**src/rtl/key_debounce.sv**
```systemverilog
// +--------------------------------------------------------------------------+
// | key_debounce: 2-flop sync + per-key stability filter, press/release/long |
// | strobes. Optional long-press hold counters via KEY_LONG_PRESS_EN. Rev 1.0 |
// +--------------------------------------------------------------------------+
`default_nettype none

module key_debounce #(
  parameter int unsigned KEY_W    = 4,
  parameter int unsigned CNT_MAX  = 999_999,
  parameter int unsigned LONG_MAX = 49_999_999
) (
  input  logic             sys_clk,
  input  logic             sys_rst_n,
  input  logic [KEY_W-1:0] key_in,
  output logic [KEY_W-1:0] key_out,
  output logic [KEY_W-1:0] key_press,
  output logic [KEY_W-1:0] key_release,
  output logic [KEY_W-1:0] key_long
);

  localparam int unsigned            c_CNT_W   = $clog2(CNT_MAX + 1);
  localparam logic [c_CNT_W-1:0]     c_CNT_MAX = c_CNT_W'(CNT_MAX);

  // Zero thresholds would collapse the counters to zero width.
  if (CNT_MAX == 0 || LONG_MAX == 0) begin : g_param_check
    $error("key_debounce: CNT_MAX and LONG_MAX must be nonzero");
  end

  logic [KEY_W-1:0]   sync1_q;
  logic [KEY_W-1:0]   sync2_q;
  logic [KEY_W-1:0]   key_out_q,   key_out_d;
  logic [KEY_W-1:0]   press_q,     press_d;
  logic [KEY_W-1:0]   release_q,   release_d;
  logic [c_CNT_W-1:0] cnt_q [KEY_W];
  logic [c_CNT_W-1:0] cnt_d [KEY_W];

  always_comb begin
    key_out_d = key_out_q;
    press_d   = '0;
    release_d = '0;
    for (int i = 0; i < int'(KEY_W); i++) begin
      cnt_d[i] = '0;
      if (sync2_q[i] != key_out_q[i]) begin
        if (cnt_q[i] == c_CNT_MAX) begin
          key_out_d[i] = sync2_q[i];
          press_d[i]   = ~sync2_q[i];
          release_d[i] = sync2_q[i];
        end else begin
          cnt_d[i] = cnt_q[i] + 1'b1;
        end
      end
    end
  end

  always_ff @(posedge sys_clk or negedge sys_rst_n) begin
    if (!sys_rst_n) begin
      sync1_q   <= '1;
      sync2_q   <= '1;
      key_out_q <= '1;
      press_q   <= '0;
      release_q <= '0;
      for (int i = 0; i < int'(KEY_W); i++) cnt_q[i] <= '0;
    end else begin
      sync1_q   <= key_in;
      sync2_q   <= sync1_q;
      key_out_q <= key_out_d;
      press_q   <= press_d;
      release_q <= release_d;
      for (int i = 0; i < int'(KEY_W); i++) cnt_q[i] <= cnt_d[i];
    end
  end

  assign key_out     = key_out_q;
  assign key_press   = press_q;
  assign key_release = release_q;

`ifdef KEY_LONG_PRESS_EN
  localparam int unsigned         c_LONG_W   = $clog2(LONG_MAX + 1);
  localparam logic [c_LONG_W-1:0] c_LONG_MAX = c_LONG_W'(LONG_MAX);

  logic [c_LONG_W-1:0] hold_q [KEY_W];
  logic [c_LONG_W-1:0] hold_d [KEY_W];
  logic [KEY_W-1:0]    done_q, done_d;
  logic [KEY_W-1:0]    long_q, long_d;

  // done_q keeps the saturated counter from re-firing the strobe.
  always_comb begin
    done_d = done_q;
    long_d = '0;
    for (int i = 0; i < int'(KEY_W); i++) begin
      hold_d[i] = hold_q[i];
      if (key_out_q[i]) begin
        hold_d[i] = '0;
        done_d[i] = 1'b0;
      end else if (hold_q[i] != c_LONG_MAX) begin
        hold_d[i] = hold_q[i] + 1'b1;
      end else if (!done_q[i]) begin
        long_d[i] = 1'b1;
        done_d[i] = 1'b1;
      end
    end
  end

  always_ff @(posedge sys_clk or negedge sys_rst_n) begin
    if (!sys_rst_n) begin
      done_q <= '0;
      long_q <= '0;
      for (int i = 0; i < int'(KEY_W); i++) hold_q[i] <= '0;
    end else begin
      done_q <= done_d;
      long_q <= long_d;
      for (int i = 0; i < int'(KEY_W); i++) hold_q[i] <= hold_d[i];
    end
  end

  assign key_long = long_q;
`else
  assign key_long = '0;
`endif

endmodule

`default_nettype wire
```
**config.mk**
```make
export PLATFORM = ihp-sg13g2
export DESIGN_NAME = key_debounce
export DESIGN_NICKNAME = d
export VERILOG_FILES = /design/src/rtl/key_debounce.sv
export SDC_FILE = /design/constraint.sdc
export NUM_CORES = 1
export LEC_CHECK = 0
export BUFFER_PORTS_ARGS = -buffer_cell sg13g2_buf_2
export CAP_MARGIN = 30
export CORE_ASPECT_RATIO = 1.5
export CORE_MARGIN = 20
export CORE_UTILIZATION = 60
export CTS_BUF_LIST = sg13g2_buf_8
export DETAILED_ROUTE_END_ITERATION = 10
export HOLD_SLACK_MARGIN = 0.08
export PLACE_DENSITY = 0.9
export SYNTH_ARGS = -nofsm -noshare
export SYNTH_HDL_FRONTEND = slang
export SYNTH_SLANG_ARGS = --single-unit
```
**constraint.sdc**
```tcl
create_clock -name sys_clk -period 1.8 [get_ports sys_clk]
set_clock_uncertainty 0.1 [all_clocks]
set_input_delay 0.27 -clock sys_clk [delete_from_list [all_inputs] [get_ports sys_clk]]
set_output_delay 0.27 -clock sys_clk [all_outputs]
set_load 0.02 [all_outputs]
```
==> impl_metrics.toml, run 1 <==
[timing]
finalHoldViolCount = 0
maxClockFrequency_mhz = 664
setup_repair_after_global_routing_missed_its_margin = "false"
final.period_utilization = 0.837
final.setup.tns_ns = 0
fanout_violations = 1
finalSetupViolCount = 0
slew-limit-headroom = 0.852
period_needed_ns = 1.51
tightest_slew_ns = 0.372
maxSlewViolCount = 0

[global_route]
overflow = 0
grt.total_usage = 0.0720
initial_antenna_violation_count = 0
global_route_wire_length_before_repair_um = 22100
maximum_number_of_pins_on_one_net_before_global_route_repair = 17
via_count_of_the_first_global_routing_pass = 3590

[worst_setup_path]
timing.setup.critical_path_class = "flop to flop"
arrival_ns = 1.48
crit_path_start_kind = "flop"
worst-path-max-fanout = 6
startpoint = "cnt_q[0]"
cp_data_required_time_ns = 1.78
endpoint = "cnt_q[17]"
r2r-end = "cnt_q[17]"
crit-reg2reg-launch = "cnt_q[0]"
worst_setup_path_end_kind = "flop"
ff2ff_path_depth = 4
register_to_register_path_setup_slack_ns = 0.29

[placement]
gp_congestion = 0.498
detailedPlacementHpwl_um = 9860
io_buffers = 17

[layout]
area_growth_syn_to_layout_pct = 6.87
drive_gt1_frac = 0.0676
nNetsFinal = 543
antenna_cells_inserted = 0

[cts]
worst_setup_hold_path_clk_slew_ns = 0.03
post_cts_resized = 0
cts_num_sinks = 100
cts_max_path_buffers = 2
root_buffer = "buf_8"
clk-insertion-delay-late_ns = 0.23
tritoncts_clock_tree = "built"
cts_made_buffers = 17
ctsHtreeMaxLevel = 4

[yosys]
ys_top_cells_by_count = "100 x dfrbpq_1, 59 x nor2_1, 42 x xnor2_1"
syn_avg_cell_area_sq_um = 17.9
synth-warning-count = 1
synth.cell_area_sq_um = 8930
synth_ff_type = "dfrbpq_1"
synth.ff_latch_count = 100
yosys.cell_count.top_type = "dfrbpq_1"
yosys-top-cells-area = "dfrbpq_1 55%, xnor2_1 6.8%, nor2_1 4.8%"
synth_largest_type_area_fraction = 0.549
ys_types = 30
synth_cells = 499
synth-seq-area-share = 0.549
synth.largest_area_cell = "dfrbpq_1"

[route]
detailedRoute.firstIterationViolations = 339
post-route-drc-count = 0
dr.pass1.iters = 4
routed_wire_length_per_instance_um = 23.8
detail_route.wirelength_um = 13000
drt-vias-per-instance = 6.82
antenna_violating_nets_post_route = 0
num_vias = 3731

[floorplan]
core_area_sq_um = 14300
nWellTaps = 0
design.die.area_sq_um = 26400
dieWidth_um = 140
rows = 38
pin_count = 22
initial_utilization = 0.626
die_height_um = 189

[power]
power.total_mw = 4.38
vdd.ir_drop.worst_uv = 3530
total_leakage_power_nw = 348
power_density_of_the_placed_cells_nw_per_um2 = 459

[run_status]
status = "finished with violations"
failed_checks = "fanout limit"

[min_path]
worst_hold_path_type = "flop to flop"

[flow_run]
drv.max_cap_violation_count = 0
[cells in the final DEF (no fill, tap or decap), drive strengths merged]
master,instances
a21o,2
a21oi,7
a221oi,11
and2,6
and3,6
and4,10
buf,69
dfrbpq,100
dlygate4sd3,4
inv,47
mux2,7
nand2,22
nand2b,3
nand3,19
nand3b,2
nand4,22
nor2,59
nor2b,4
nor3,26
nor4,29
o21ai,16
or2,1
or3,13
or4,2
tielo,4
xnor2,42
xor2,14
[what timing repair did]
item,in CTS,in global routing
hold buffers,4,0
hold endpoints to repair,4,0
setup buffers,0,0
[worst min path at each step]
stage / depth (start not counted) / end / slack, ns / startpoint
CTS: 0 / sync2_q[1] / 0.09 / sync1_q[1]
detailed placement: 0 / sync2_q[1] / 0.08 / sync1_q[1]
global route: 0 / sync2_q[1] / 0.1 / sync1_q[1]
finish: 0 / sync2_q[1] / 0.09 / sync1_q[1]
global placement: 0 / sync2_q[1] / 0.08 / sync1_q[1]
floorplan: 0 / sync2_q[0] / 0.08 / sync1_q[0]
[final cells by class]
cell class,instances,area [sq um]
Timing Repair Buffer,56,474
Tie cell,4,29.0
Fill cell,639,4730
Clock inverter,12,65.3
Multi-Input combinational cell,323,3490
Sequential cell,100,4900
Inverter,35,191
Clock buffer,17,401
[worst max-delay path: stages, from the launching register on]
cell	delay, ns
dfrbpq_1	0.24
nand4_1	0.28
nor4_2	0.35
mux2_1	0.23
nor4_1	0.15
[routing by layer]
layer / wire length (um) / GRT usage / vias to the layer above
Metal1: - / - / 1882
Metal2: 7260 / 0.208 / 1702
Metal3: 4910 / 0.0932 / 144
Metal4: 846 / 0.00105 / 3
Metal5: 16 / 0 / -
[report_power, final]
group          internal [mW]  total [mW]  switching (mW)
clock network          0.708        1.24           0.533
registers               3.03        3.05          0.0196
logic                 0.0303      0.0898          0.0594
[state kept, by name (all words and copies together), names as in the netlist]
register and count:
cnt_q 80, sync2_q 4, key_press 4, key_release 4, key_out 4, sync1_q 4
[stage by stage]
step                std cells  utilization  hold slack (ns)  setup slack, ns  cell area [sq um]
floorplan                 502            -           0.0836            0.526               8950
global placement          514        0.631           0.0845            0.388               9010
detailed placement        514        0.631           0.0842            0.305               9010
CTS                       547        0.669           0.0932            0.285               9540
global route              547        0.669           0.0959            0.169               9540
finish                    547        0.669           0.0925            0.294               9540
[cells by family (layout without fill, tap and decap cells)]
logic type,Yosys count,count (layout),synth area share
buffers and inverters,75,120,0.0603
other,1,4,0.000813
AOI/OAI and AO/OA,36,36,0.0441
and+or+nand+nor,224,224,0.241
xor gates and xnor gates,56,56,0.0910
DFF,100,100,0.549
muxes,7,7,0.0142
Note: power is estimated with default switching activity, not from simulation.
==> inputs of run 2 (changes only) <==
==> constraint.sdc (replaced) <==
create_clock -name sys_clk -period 1.4 [get_ports sys_clk]
set_clock_uncertainty 0.1 [all_clocks]
set_input_delay 0.21 -clock sys_clk [delete_from_list [all_inputs] [get_ports sys_clk]]
set_output_delay 0.21 -clock sys_clk [all_outputs]
set_load 0.02 [all_outputs]
==> impl_metrics.toml, run 2 (synthesis gave the netlist of run 1 again) <==
[run_status]
status = "finished with violations"
failed_checks = "fanout limit"

[worst_setup_path]
cp_data_required_time_ns = 1.39
crit_path_start_kind = "flop"
arrival_ns = 1.32
timing.setup.critical_path_class = "flop to flop"
worst-path-max-fanout = 4
ff2ff_path_depth = 7
worst_setup_path_end_kind = "flop"

[route]
top_layer = "Metal5"
routedLengthmetal2_um = 7960
metal3RoutedLength_um = 4890
num_vias = 3818
dr.pass1.iters = 4
post-route-drc-count = 0
antenna_violating_nets_post_route = 0
metal4_length_um = 628
routed_wire_length_per_instance_um = 23.7
detail_route.wirelength_um = 13500
detailedRoute.firstIterationViolations = 255
drt-vias-per-instance = 6.71

[floorplan]
core_area_sq_um = 14300
die_height_um = 189
rows = 38
dieWidth_um = 140
design.die.area_sq_um = 26400
initial_utilization = 0.626
pin_count = 22
nWellTaps = 0

[layout]
mostFrequentLayoutCell = "dfrbpq_1"
nNetsFinal = 565
post-route-cell-area_sq_um = 9750
antenna_cells_inserted = 0
drive_gt1_frac = 0.0808
final.fill_count = 641
seqCellArea_sq_um = 4900
multi_input_comb_area_sq_um = 3490
largest-register = "cnt_q"
area_growth_syn_to_layout_pct = 9.12
largest_register_ffs = 80
final_cell_mix = "99 x dfrbpq_1, 59 x nor2_1, 49 x buf_1"

[placement]
io_buffers = 17
detailedPlacementHpwl_um = 9850
detailed_place.area_sq_um = 9130
gp_congestion = 0.501

[timing]
tightest_slew_ns = 0.241
final.period_utilization = 0.949
final.setup.tns_ns = 0
maxClockFrequency_mhz = 753
fanout_violations = 1
finalSetupViolCount = 0
slew-limit-headroom = 0.904
period_needed_ns = 1.33
finalHoldViolCount = 0
maxSlewViolCount = 0

[flow_run]
drv.max_cap_violation_count = 0

[global_route]
grt.total_usage = 0.0721
via_count_of_the_first_global_routing_pass = 3621
overflow = 0
maximum_number_of_pins_on_one_net_before_global_route_repair = 17
global_route_wire_length_before_repair_um = 22100
initial_antenna_violation_count = 0

[cts]
worst_setup_hold_path_clk_slew_ns = 0.03
cts_max_path_buffers = 2
cts_num_sinks = 100
tritoncts_clock_tree = "built"
clk-insertion-delay-late_ns = 0.23
ctsHtreeMaxLevel = 4
cts_made_buffers = 17
root_buffer = "buf_8"

[min_path]
min_path_cells = 0
worst_hold_path_type = "flop to flop"

[power]
power_density_of_the_placed_cells_nw_per_um2 = 578
total_leakage_power_nw = 336
vdd.ir_drop.worst_uv = 15000
-- run 2: report_power, final --
group | internal [mW] | switching (mW)
combinational | 0.0433 | 0.0808
sequential | 3.90 | 0.0219
clock | 0.910 | 0.682
-- run 2: final timing paths --
check / start / to / slack [ns]
min in group asynchronous: sys_rst_n / cnt_q[23] / 0.23
min reg2reg: sync1_q[2] / sync2_q[2] / 0.1
max: cnt_q[22] / key_press[2] / 0.07
min: sync1_q[2] / sync2_q[2] / 0.1
max in group asynchronous: sys_rst_n / cnt_q[16] / 0.61
max reg2reg: cnt_q[22] / key_press[2] / 0.07
-- run 2: final cells by class --
| cell class | count | share of cell area |
|---|---|---|
| clock buffers | 17 | 0.0411 |
| flip-flops and latches | 100 | 0.503 |
| repair buffers | 78 | 0.0691 |
| multi-input cells | 323 | 0.358 |
| tie cells | 4 | 0.00298 |
| clock inverters | 12 | 0.00670 |
| inverters | 35 | 0.0195 |
-- run 2: stage by stage --
| stage | power, mW | hold WS, ns | cells | util | setup slack [ns] |
|---|---|---|---|---|---|
| global placement | 4.07 | 0.0856 | 526 | 0.640 | 0.104 |
| CTS | 5.66 | 0.0987 | 559 | 0.677 | 0.0307 |
| finish | 5.64 | 0.0958 | 569 | 0.683 | 0.0716 |
| floorplan | 4.01 | 0.0836 | 502 | - | 0.126 |
| global route | 5.77 | 0.102 | 569 | 0.683 | -0.0224 |
| detailed placement | 4.07 | 0.0860 | 526 | 0.640 | 0.0108 |
-- run 2: routing by layer --
layer / up-vias / global-route usage
Metal1: 1926 / -
Metal2: 1747 / 0.208
Metal3: 141 / 0.0941
Metal4: 4 / 0.000700
Metal5: - / 0
-- run 2: worst max-delay path: stages, from the launching register on --
cell and delay [ns]:
dfrbpq_1 0.21, nand4_1 0.12, buf_2 0.11, buf_1 0.08, nor2_1 0.09, buf_1 0.12
nand4_1 0.22, nor2_1 0.13
-- run 2: what timing repair did --
action,in CTS,in global routing
setup buffers,0,10
gates resized for setup,0,2
endpoints found under the setup margin,1,27
hold buffers,4,0
pin swaps,1,5
endpoints found under the hold margin,4,0
==> inputs of run 3 (changes only) <==
--- a/config.mk
+++ b/config.mk
@@ -5,6 +5,7 @@
 export SDC_FILE = /design/constraint.sdc
 export NUM_CORES = 1
 export LEC_CHECK = 0
+export ABC_AREA = 1
 export BUFFER_PORTS_ARGS = -buffer_cell sg13g2_buf_2
 export CAP_MARGIN = 30
 export CORE_ASPECT_RATIO = 1.5
@@ -13,7 +14,7 @@
 export CTS_BUF_LIST = sg13g2_buf_8
 export DETAILED_ROUTE_END_ITERATION = 10
 export HOLD_SLACK_MARGIN = 0.08
-export PLACE_DENSITY = 0.9
+export PLACE_DENSITY = 0.91
 export SYNTH_ARGS = -nofsm -noshare
 export SYNTH_HDL_FRONTEND = slang
 export SYNTH_SLANG_ARGS = --single-unit
==> impl_metrics.toml, run 3 <==
[global_route]
grt.total_usage = 0.0835
via_count_of_the_first_global_routing_pass = 3694
initial_antenna_violation_count = 0
global_route_wire_length_before_repair_um = 23400
overflow = 0
maximum_number_of_pins_on_one_net_before_global_route_repair = 17

[power]
power.total_mw = 5.71
combinationalPowerShare = 0.027
clock_power_share = 0.288
vdd.ir_drop.worst_uv = 7820
power_switching_mw = 0.838
power_density_of_the_placed_cells_nw_per_um2 = 560
sw_frac_of_total = 0.147
total_leakage_power_nw = 242
seqPwrFrac = 0.685
intPower_mw = 4.87

[floorplan]
dieWidth_um = 135
initial_utilization = 0.628
pin_count = 22
core_area_sq_um = 12800
rows = 36
nWellTaps = 0
die_height_um = 182
design.die.area_sq_um = 24400

[layout]
final_cell_mix = "114 x buf_1, 92 x dfrbpq_1, 82 x nor2_1"
antenna_cells_inserted = 0
mostFrequentLayoutCell = "buf_1"
largest_register_ffs = 80
post-route-cell-area_sq_um = 10200
nNetsFinal = 665
area_growth_syn_to_layout_pct = 26.8
drive_gt1_frac = 0.250
largest-register = "cnt_q"
post_layout_nonfiller_instances = 672

[timing]
final.period_utilization = 1.42
period_needed_ns = 1.99
fanout_violations = 1
slew-limit-headroom = 0.846
hold_slack_ns = 0.0943
fin_ws_ns = -0.589
maxClockFrequency_mhz = 503
finalSetupViolCount = 33
finalHoldViolCount = 0
maxSlewViolCount = 0
setup_repair_after_global_routing_missed_its_margin = "true"
tightest_slew_ns = 0.387

[route]
detailedRoute.firstIterationViolations = 279
routedLengthmetal2_um = 9350
antenna_violating_nets_post_route = 0
post-route-drc-count = 0
dr.pass1.iters = 4
metal4_length_um = 1130
drt-vias-per-instance = 6.02
routed_wire_length_per_instance_um = 23.5
num_vias = 4044
detail_route.wirelength_um = 15800
metal3RoutedLength_um = 5260

[cts]
ctsHtreeMaxLevel = 4
cts_max_path_buffers = 2
tritoncts_clock_tree = "built"
cts_made_buffers = 17
worst_setup_hold_path_clk_slew_ns = 0.03
root_buffer = "buf_8"
clk-insertion-delay-late_ns = 0.23
cts_num_sinks = 100

[yosys]
yosys-top-cells-area = "dfrbpq_1 61%, nor2_1 8.9%, nor3_1 8.4%"
synth_cells = 481
synth-seq-area-share = 0.609
synth_ff_type = "dfrbpq_1"
synth.largest_area_cell = "dfrbpq_1"
synth.ff_latch_count = 100
ys_top_cells_by_count = "100 x dfrbpq_1, 99 x nor2_1, 79 x inv_1"
ys_types = 22
synth.cell_area_sq_um = 8040
syn_avg_cell_area_sq_um = 16.7
yosys.cell_count.top_type = "dfrbpq_1"
synth-warning-count = 1
synth_largest_type_area_fraction = 0.609

[worst_setup_path]
cp_data_required_time_ns = 1.41
worst-path-max-fanout = 4
timing.setup.critical_path_class = "flop to flop"
crit_chain = "inv_1, nor3_2, nand4_1, nor3_2, nand3_1, nor3_2, nand3_1, buf_1, nor3_2, nand2_2, nand2b_2, nor2b_2"
crit_path_start_kind = "flop"
arrival_ns = 2.00
critPathMaxStageDelay_ns = 0.23
critPathMostFrequentCell = "nor3_2"
worst_setup_path_end_kind = "flop"
critical_path.slowest_cell = "nand3_1"

[run_status]
status = "finished with violations"
failed_checks = "fanout limit, setup timing"

[placement]
gp_congestion = 0.503
io_buffers = 17
numPlacedInstances = 588
detailedPlacementHpwl_um = 9670
detailed_place.area_sq_um = 8900

[flow_run]
drv.max_cap_violation_count = 0

[min_path]
worst_hold_path_type = "flop to flop"
==> run 3: changes by cell type in the layout (fill, tap and decap cells not counted), sizes merged, moves of 13 or more <==
cell / change
buf: +86
nor3: +62
inv: +47
nor2: +43
xnor2: -38
nor4: -23
nand2: +19
nand4: -14
xor2: -14
or3: -13
==> run 3: what timing repair did <==
| item | 4_1_cts | 5_1_grt |
|---|---|---|
| pin swaps | 15 | 17 |
| hold buffers | 4 | 0 |
| setup buffers | 41 | 34 |
| setup endpoints to repair | 26 | 52 |
| endpoints found under the hold margin | 4 | 0 |
| gates resized for setup | 24 | 71 |
==> run 3: layer usage <==
layer,share of wire,up-vias,GRT usage
Metal1,-,1989,-
Metal2,0.59,1877,0.248
Metal3,0.33,175,0.101
Metal4,0.072,3,0.00189
Metal5,0.0013,-,0
==> run 3: layout make-up <==
| cell class | instances | area (sq um) |
|---|---|---|
| Sequential cell | 100 | 4910 |
| Multi-Input combinational cell | 293 | 2890 |
| Fill cell | 444 | 2610 |
| Timing Repair Buffer | 164 | 1400 |
| Inverter | 79 | 474 |
| Clock buffer | 17 | 401 |
| Clock inverter | 15 | 81.6 |
| Tie cell | 4 | 29.0 |
==> run 3: logic make-up after synthesis <==
logic type | Yosys count | synth area share
and+or+nand+nor | 279 | 0.310
other | 1 | 0.000903
buffers and inverters | 87 | 0.0607
xor gates and xnor gates | 4 | 0.00722
AOI/OAI and AO/OA | 10 | 0.0113
DFF | 100 | 0.609
==> run 3: final timing paths <==
check,slack (ns),to,start,cells after the start
worst max-delay path,-0.59,cnt_q[59],cnt_q[43],12
worst min-delay path,0.09,sync2_q[1],sync1_q[1],0
worst max register to register,-0.59,cnt_q[59],cnt_q[43],12
worst min register to register,0.09,sync2_q[1],sync1_q[1],0
max in group asynchronous,0.65,cnt_q[76],sys_rst_n,3
min in group asynchronous,0.15,cnt_q[56],sys_rst_n,1
==> run 3: power groups by stage <==
stage | Combinational [mW] | Sequential, mW | Clock, mW
2_1_floorplan | 0.0457 | 3.95 | 0
3_3_place_gp | 0.122 | 3.94 | 0
3_5_place_dp | 0.129 | 3.94 | 0
4_1_cts | 0.145 | 3.91 | 1.64
5_1_grt | 0.171 | 3.91 | 1.75
6_report | 0.155 | 3.91 | 1.64
==> run 3: through the flow <==
stage / setup WS, ns / TNS, ns / util
after floorplan: -0.249 / -3.41 / -
after global placement: -0.124 / -1.70 / 0.695
after detailed placement: -0.274 / -4.22 / 0.695
after CTS: -0.278 / -4.89 / 0.766
after global routing: -0.696 / -12.36 / 0.796
final: -0.589 / -8.69 / 0.796
==> run 3: worst max-delay path: cells and delay by family, from the launching register on <==
family	cells	cell delay (ns)
and+or+nand+nor	10	1.39
buffers and inverters	2	0.17
DFF	1	0.19
